===== src/rtl/imem_loader.sv =====
// Byte-stream instruction-memory loader: assembles little-endian 32-bit words from a
// counted byte stream, writes them from word address 0, and holds the datapath in reset until done.
module imem_loader #(
    parameter int unsigned ADDR_W = 8
) (
    input  logic              clk,
    input  logic              reset,
    input  logic              start,
    input  logic              in_valid,
    input  logic [7:0]        in_data,
    output logic              in_ready,
    output logic              mem_we,
    output logic [ADDR_W-1:0] mem_addr,
    output logic [31:0]       mem_wdata,
    output logic              cpu_reset,
    output logic              busy,
    output logic              done,
    output logic              error
);

    localparam int unsigned CNT_W   = 16;
    localparam int unsigned LIM_W   = CNT_W + 1;
    localparam logic [LIM_W-1:0] MAX_WORDS = LIM_W'(1) << ADDR_W;

    typedef enum logic [2:0] {
        S_IDLE,
        S_LEN_LO,
        S_LEN_HI,
        S_DATA,
        S_WRITE,
        S_DONE,
        S_ERR
    } state_t;

    state_t              r_state;
    logic [CNT_W-1:0]    r_count;
    logic [1:0]          r_byte_idx;
    logic [ADDR_W-1:0]   r_word_idx;
    logic [31:0]         r_word;
    logic                r_in_ready;
    logic                r_mem_we;
    logic [ADDR_W-1:0]   r_mem_addr;
    logic [31:0]         r_mem_wdata;
    logic                r_cpu_reset;
    logic                r_busy;
    logic                r_done;
    logic                r_error;

    logic                w_xfer;
    logic [CNT_W-1:0]    w_count_full;
    logic                w_count_bad;
    logic                w_last_word;
    logic [31:0]         w_word_next;

    assign w_xfer       = in_valid && r_in_ready;
    assign w_count_full = {in_data, r_count[7:0]};
    assign w_count_bad  = (w_count_full == '0) || (LIM_W'(w_count_full) > MAX_WORDS);
    assign w_last_word  = (LIM_W'(r_word_idx) == (LIM_W'(r_count) - LIM_W'(1)));

    // Current word with the incoming byte dropped into its lane
    always_comb begin
        w_word_next = r_word;
        case (r_byte_idx)
            2'd0:    w_word_next[7:0]   = in_data;
            2'd1:    w_word_next[15:8]  = in_data;
            2'd2:    w_word_next[23:16] = in_data;
            default: w_word_next[31:24] = in_data;
        endcase
    end

    always_ff @(posedge clk) begin
        if (reset) begin
            r_state     <= S_IDLE;
            r_count     <= '0;
            r_byte_idx  <= '0;
            r_word_idx  <= '0;
            r_word      <= '0;
            r_in_ready  <= 1'b0;
            r_mem_we    <= 1'b0;
            r_mem_addr  <= '0;
            r_mem_wdata <= '0;
            r_cpu_reset <= 1'b1;
            r_busy      <= 1'b0;
            r_done      <= 1'b0;
            r_error     <= 1'b0;
        end else begin
            r_mem_we <= 1'b0;
            case (r_state)
                S_IDLE: begin
                    if (start) begin
                        r_state    <= S_LEN_LO;
                        r_in_ready <= 1'b1;
                        r_busy     <= 1'b1;
                    end
                end
                S_LEN_LO: begin
                    if (w_xfer) begin
                        r_count[7:0] <= in_data;
                        r_state      <= S_LEN_HI;
                    end
                end
                S_LEN_HI: begin
                    if (w_xfer) begin
                        r_count[15:8] <= in_data;
                        r_byte_idx    <= '0;
                        r_word_idx    <= '0;
                        if (w_count_bad) begin
                            r_state    <= S_ERR;
                            r_in_ready <= 1'b0;
                            r_busy     <= 1'b0;
                            r_error    <= 1'b1;
                        end else begin
                            r_state <= S_DATA;
                        end
                    end
                end
                S_DATA: begin
                    if (w_xfer) begin
                        r_word     <= w_word_next;
                        r_byte_idx <= r_byte_idx + 2'd1;
                        // Fourth byte: issue the write in the following cycle
                        if (r_byte_idx == 2'd3) begin
                            r_state     <= S_WRITE;
                            r_in_ready  <= 1'b0;
                            r_mem_we    <= 1'b1;
                            r_mem_addr  <= r_word_idx;
                            r_mem_wdata <= w_word_next;
                        end
                    end
                end
                S_WRITE: begin
                    if (w_last_word) begin
                        r_state     <= S_DONE;
                        r_busy      <= 1'b0;
                        r_done      <= 1'b1;
                        r_cpu_reset <= 1'b0;
                    end else begin
                        r_state    <= S_DATA;
                        r_word_idx <= r_word_idx + ADDR_W'(1);
                        r_byte_idx <= '0;
                        r_in_ready <= 1'b1;
                    end
                end
                S_DONE: begin
                    if (start) begin
                        r_state     <= S_LEN_LO;
                        r_in_ready  <= 1'b1;
                        r_done      <= 1'b0;
                        r_cpu_reset <= 1'b1;
                        r_busy      <= 1'b1;
                    end
                end
                S_ERR: begin
                    if (start) begin
                        r_state    <= S_LEN_LO;
                        r_in_ready <= 1'b1;
                        r_error    <= 1'b0;
                        r_busy     <= 1'b1;
                    end
                end
                default: begin
                    r_state    <= S_IDLE;
                    r_in_ready <= 1'b0;
                end
            endcase
        end
    end

    assign in_ready  = r_in_ready;
    assign mem_we    = r_mem_we;
    assign mem_addr  = r_mem_addr;
    assign mem_wdata = r_mem_wdata;
    assign cpu_reset = r_cpu_reset;
    assign busy      = r_busy;
    assign done      = r_done;
    assign error     = r_error;

endmodule

===== config.mk =====
export PLATFORM = ihp-sg13g2
export DESIGN_NAME = imem_loader
export DESIGN_NICKNAME = d
export VERILOG_FILES = /design/src/rtl/imem_loader.sv
export SDC_FILE = /design/constraint.sdc
export NUM_CORES = 1
export LEC_CHECK = 0
export ABC_AREA = 1
export ABC_CLOCK_PERIOD_IN_PS = 1300
export BUFFER_PORTS_ARGS = -buffer_cell sg13g2_buf_4
export CORE_AREA = 35 35 172 188
export DETAILED_ROUTE_END_ITERATION = 10
export DIE_AREA = 0 0 207 223
export PLACE_DENSITY = 0.67
export SYNTH_ARGS = -nofsm -noshare
export SYNTH_HDL_FRONTEND = slang
export SYNTH_SLANG_ARGS = --single-unit

===== constraint.sdc =====
create_clock -name clk -period 1.3 [get_ports clk]
set_input_delay 0.13 -clock clk [delete_from_list [all_inputs] [get_ports clk]]
set_output_delay 0.13 -clock clk [all_outputs]
set_load 0.02 [all_outputs]

Word level (Yosys, flattened, before mapping):

Index checks and enable logic that the tools add are counted.

* bitwise logic cells: 3
* order comparisons: 1
* add/sub/neg operators: 3
* equal/unequal tests: 20
* reduce and logical (&&, ||, !) cells: 24
* multiplexer cells: 36

Operator list (count)
* two-way mux 8 bit: 6
* two-way mux 3 bit: 7
* != test 2 bit (second input constant): 9
* equality test 8 x 17 -> 1 bit: 1
* subtractor 16 x 1 -> 17 bit (second input constant): 1
* > comparator 16 x 9 -> 1 bit (second input constant): 1
* zero test 16 bit: 1
* case mux 8 bit (2 select lines): 1
* case mux 3 bit (5 select lines): 1
* two-way mux 1 bit: 12
* AND reduction 5 bit: 2
* equality test 3 bit (second input constant): 3
* AND reduction 3 bit: 3
* OR reduction 3 bit: 3
* adder 8 x 1 -> 8 bit (second input constant): 1
* AND reduction 4 bit: 2
* AND reduction 7 bit: 1
* equality test 3 x 2 -> 1 bit (second input constant): 2
* two-way mux 2 bit: 3
* case mux 1 bit (2 select lines): 3
* case mux 2 bit (3 select lines): 1
* AND reduction 2 bit: 3
* nonzero test 2 bit: 3
* nonzero test 3 bit: 2
* 12 further kinds: 15

* input port bits: 12
* output and inout port bits: 46
* flip-flop bits (word level): 107

Longest topological paths before layout:

* depth after elaboration: 5
* mapped depth: 17
* mapped depth without buffers: 16

Least setup slack after synthesis:

No wires, ideal clock.

* path type: reg-to-reg
* start point: register r_count[0]
* end point: register r_word_idx[7]
* arrival: 1.187 ns
* cell stages (with the launch flop): 14
* slack: -0.005 ns
* buffers on the path: 0
* library setup time: 0.118 ns
* clock period less this slack: 1.305 ns
* cells stage by stage: dfrbpq_1 > nor2_2 > nand4_1 > nor3_2 > nand3_1 > nand2_1 > nand2_1 > nor2_2 > nand2_2 > nand2_2 > nand2_2 > nand2_1 > nand2_2 > nor2_2

* cells in the longest elaborated chain, start to end: 4

RTL lines
* from (decl): RTL line 36 `logic [CNT_W-1:0] r_count;`
* from (signal assigned): RTL line 98 `r_count[7:0] <= in_data;`
* subtractor 16 x 1 -> 17 bit: RTL line 58 `assign w_last_word = (LIM_W'(r_word_idx) == (LIM_W'(r_count) - LIM_W'(1)));`
* equality test 8 x 17 -> 1 bit: RTL line 58
* != test 2 bit (no line)
* AND reduction 3 bit (no line)
* to (signal assigned): RTL line 139 `r_word_idx <= r_word_idx + ADDR_W'(1);`
* to (decl): RTL line 38 `logic [ADDR_W-1:0] r_word_idx;`

No other way between the ends.
A chain may end at the register's enable or synchronous reset.

Worst setup path after layout:

* start point: register r_count[0]
* end point: register r_word_idx[0]

Same word-level chain as after synthesis.

==> impl_metrics.xml <==
<?xml version="1.0" encoding="UTF-8"?>
<metrics>
  <group name="outcome">
    <metric name="outcome" unit="">finished, violations left</metric>
    <metric name="failed_checks" unit="">fanout limit, setup timing</metric>
  </group>
  <group name="route">
    <metric name="routedWlPerCell" unit="µm">21.1</metric>
    <metric name="drt_iter0_markers" unit="">230</metric>
    <metric name="remaining_design_rule_violation_count" unit="">0</metric>
    <metric name="first_pass_iters" unit="">4</metric>
    <metric name="route.vias.total" unit="">4587</metric>
    <metric name="wirelength" unit="µm">18900</metric>
    <metric name="via_per_inst" unit="">5.11</metric>
    <metric name="drtAntennaViolNets" unit="">0</metric>
  </group>
  <group name="cts">
    <metric name="cts_buffer_depth" unit="">2</metric>
    <metric name="cts_max_level" unit="">4</metric>
    <metric name="cts.sink_count" unit="">99</metric>
    <metric name="clock_tree_from_tritoncts" unit="">built</metric>
    <metric name="clk_latency" unit="ns">0.30</metric>
    <metric name="numCtsBuffers" unit="">17</metric>
    <metric name="clk_root_buffer_cell" unit="">sg13g2_buf_8</metric>
    <metric name="clk_pin_slew" unit="ns">0.03</metric>
  </group>
  <group name="synthesis">
    <metric name="seq_area_frac_synth" unit="">0.536</metric>
    <metric name="synth_xor_xnor_area_share" unit="">0.00962</metric>
    <metric name="post_synth_inst_count" unit="">631</metric>
    <metric name="share_of_the_synthesized_area_in_compound_gates_ao_oa_aoi_oai" unit="">0.171</metric>
    <metric name="netlist_area" unit="µm²">9060</metric>
    <metric name="post_synth.cell_area_avg" unit="µm²">14.4</metric>
    <metric name="synth.yosys.warnings" unit="">1</metric>
    <metric name="synthDistinctLibCells" unit="">27</metric>
    <metric name="synth.ff_latch_count" unit="">99</metric>
    <metric name="post_synth_mux_area_share" unit="">0</metric>
    <metric name="synth_comb_area_leader" unit="">simple AND/OR/NAND/NOR gates</metric>
    <metric name="post_synth_and_or_nand_nor_area_fraction" unit="">0.187</metric>
  </group>
  <group name="sta">
    <metric name="report.final.hold_viol_count" unit="">0</metric>
    <metric name="fin_ws" unit="ns">-0.148</metric>
    <metric name="report.final.setup_viol" unit="">17</metric>
    <metric name="fmaxAchievable" unit="GHz">0.691</metric>
    <metric name="max_slew.worst_pin.slew" unit="ns">0.238</metric>
    <metric name="post-route-period-util" unit="">1.11</metric>
    <metric name="fanout_violations" unit="">1</metric>
    <metric name="timing.max_slew.rel_slack" unit="">0.905</metric>
    <metric name="grt_setup_unrepaired" unit="">true</metric>
    <metric name="fin_skew" unit="ns">0.00663</metric>
    <metric name="tns" unit="ns">-1.69</metric>
    <metric name="layout_min_cycle_time" unit="ns">1.45</metric>
    <metric name="final-max-slew-violation-count" unit="">0</metric>
  </group>
  <group name="floorplan">
    <metric name="core_footprint" unit="µm²">20200</metric>
    <metric name="num_io_pins" unit="">58</metric>
    <metric name="number_of_placement_rows" unit="">39</metric>
    <metric name="chipWidth" unit="µm">207</metric>
    <metric name="initial_util" unit="">0.449</metric>
    <metric name="die-area" unit="µm²">46200</metric>
    <metric name="nWellTaps" unit="">0</metric>
    <metric name="die_boundary_height" unit="µm">223</metric>
  </group>
  <group name="grt">
    <metric name="grt_overflow" unit="">0</metric>
    <metric name="antenna_found_initial" unit="">0</metric>
    <metric name="maximum_number_of_pins_on_one_net_before_global_route_repair" unit="">17</metric>
    <metric name="first_pass_grt_wire_length" unit="µm">29200</metric>
    <metric name="first_global_vias" unit="">4570</metric>
    <metric name="globalRouteTotalUtil" unit="">0.0550</metric>
  </group>
  <group name="power">
    <metric name="power.share.clock" unit="">0.305</metric>
    <metric name="cellPowerDensity" unit="nW/µm²">746</metric>
    <metric name="total_design_power" unit="mW">9.17</metric>
    <metric name="vdd.ir_drop.worst" unit="µV">15000</metric>
    <metric name="cellLeakagePower" unit="nW">563</metric>
    <metric name="switching_power_share_of_the_total" unit="">0.236</metric>
    <metric name="p_seq_frac" unit="">0.495</metric>
    <metric name="power_report.internal_total" unit="mW">7.01</metric>
    <metric name="p_comb_frac" unit="">0.199</metric>
    <metric name="power.switching" unit="mW">2.17</metric>
  </group>
  <group name="finish">
    <metric name="layout-area-overhead-vs-synth" unit="%">35.8</metric>
    <metric name="nets" unit="">899</metric>
    <metric name="commonest_cells_after_routing_fill_and_taps_aside" unit="">sg13g2_nand2_1, sg13g2_inv_1, sg13g2_o21ai_1</metric>
    <metric name="post_route_cells_drive_above_1_share" unit="">0.179</metric>
    <metric name="commonest_non_fill_non_tap_cell_in_the_layout" unit="">sg13g2_nand2_1</metric>
    <metric name="num_antenna_cells" unit="">0</metric>
  </group>
  <group name="hold_path">
    <metric name="hold_path_class" unit="">input port to flop</metric>
  </group>
  <group name="worst_setup_path">
    <metric name="worst-setup-path-type" unit="">flop to flop</metric>
    <metric name="arrival" unit="ns">1.62</metric>
    <metric name="cp_data_required_time" unit="ns">1.47</metric>
    <metric name="worstPathMaxFanout" unit="">4</metric>
    <metric name="setup_crit_end_kind" unit="">flop</metric>
    <metric name="critical_path_launch_point_type" unit="">flop</metric>
  </group>
  <group name="run">
    <metric name="cap_viol_max_count" unit="">0</metric>
  </group>
  <group name="placed_design">
    <metric name="gp_congestion" unit="">0.492</metric>
    <metric name="dp.final_hpwl" unit="µm">14900</metric>
    <metric name="io_buffers" unit="">57</metric>
  </group>
</metrics>
## Yosys cell counts
cell type        instances  share of area
sg13g2_or2_1             1         0.0010
sg13g2_nor2_2            5         0.0060
sg13g2_nor3_1            3         0.0030
sg13g2_nor2_1           30          0.024
sg13g2_nand3_1          17          0.017
sg13g2_o21ai_1         114           0.11
sg13g2_nand2b_1          3         0.0030
sg13g2_nand2_1         137           0.11
sg13g2_nand3b_1          1         0.0014
sg13g2_a221oi_1          1         0.0016
sg13g2_buf_2             4         0.0040
sg13g2_nand4_1           2         0.0024
sg13g2_xor2_1            1         0.0016
sg13g2_nor3_2            1         0.0018
sg13g2_inv_1           104          0.063
sg13g2_inv_2             3         0.0024
sg13g2_nor4_1            1         0.0012
sg13g2_buf_8             2         0.0052
sg13g2_nor2b_1           6         0.0060
sg13g2_buf_1            25          0.020
sg13g2_tiehi             1        0.00080
sg13g2_dfrbpq_1         99           0.54
sg13g2_and2_1            1         0.0010
sg13g2_xnor2_1           5         0.0080
sg13g2_nand2_2           8         0.0096
sg13g2_buf_4             1         0.0016
sg13g2_a21oi_1          55          0.055
## sequential cells by signal, indices dropped and copies added (netlist names)
signal      count
done            1
mem_wdata      32
r_word         24
error           1
cpu_reset       1
mem_addr        8
in_ready        1
r_count        16
r_byte_idx      2
mem_we          1
busy            1
r_state         3
r_word_idx      8
## power groups by stage
stage / logic (mW) / registers, mW / clock network (mW)
after floorplan: 1.08 / 4.56 / 0
after global placement: 1.54 / 4.57 / 0
after detailed placement: 1.60 / 4.58 / 0
after CTS: 1.67 / 4.54 / 2.86
after global routing: 2.02 / 4.56 / 2.97
final: 1.83 / 4.54 / 2.80
## area by class of cell
type	instances	area (µm²)
multi-input combinational	392	3470
fill	1104	7870
sequential	99	4850
timing repair buffer	171	1850
tie	99	719
inverter	107	593
clock inverter	13	70.8
clock buffer	17	749
## worst paths after layout
kind	cells after the start	end	from	slack (ns)
worst max-delay path	15	r_word_idx[0]	r_count[0]	-0.15
worst min-delay path	3	mem_wdata[26]	in_data[2]	0.02
worst max register to register	15	r_word_idx[0]	r_count[0]	-0.15
worst min register to register	2	r_word[11]	r_word[11]	0.28
## metrics by stage
stage | util | instances | hold slack [ns] | setup slack [ns] | cell area [µm²]
finish | 0.610 | 898 | 0.0248 | -0.148 | 12300
detailed placement | 0.555 | 857 | 0.278 | -0.152 | 11200
global placement | 0.555 | 857 | 0.275 | -0.108 | 11200
CTS | 0.602 | 894 | 0.00201 | -0.120 | 12100
floorplan | - | 729 | 0.229 | -0.00476 | 9770
global route | 0.610 | 898 | 0.00631 | -0.269 | 12300
## routing by layer
layer   wire [µm]  global-route usage  up-vias
Metal3       7250              0.0785       87
Metal4        411                   0        0
Metal1          -                   -     2491
Metal2      11300               0.149     2009
Metal5          0                   0        -
## cells by family after synthesis
family / after synthesis
AOI/OAI and AO/OA: 170
xor gates and xnor gates: 6
buffers and inverters: 139
DFF: 99
other: 1
and+or+nand+nor: 216
## worst max-delay path, stage by stage (launching register included)
cell and delay [ns]:
sg13g2_dfrbpq_2 0.19, sg13g2_nor2_2 0.07, sg13g2_nand3_1 0.12, sg13g2_buf_1 0.11, sg13g2_nand2_1 0.05, sg13g2_xnor2_1 0.09, sg13g2_nand2_1 0.08, sg13g2_nor2_2 0.06
sg13g2_nand2_2 0.06, sg13g2_nor2_2 0.07, sg13g2_nand2_2 0.06, sg13g2_nand2_2 0.06, sg13g2_nand2_2 0.08, sg13g2_buf_2 0.11, sg13g2_nand2_2 0.03, sg13g2_and2_1 0.10
## what timing repair did
| item | in CTS | in global routing |
|---|---|---|
| endpoints found under the setup margin | 23 | 70 |
| hold buffers | 3 | 0 |
| pin swaps | 5 | 9 |
| setup buffers | 5 | 7 |
| endpoints found under the hold margin | 3 | 0 |
| gates resized for setup | 18 | 31 |
Power figures use the tool's default switching activity.
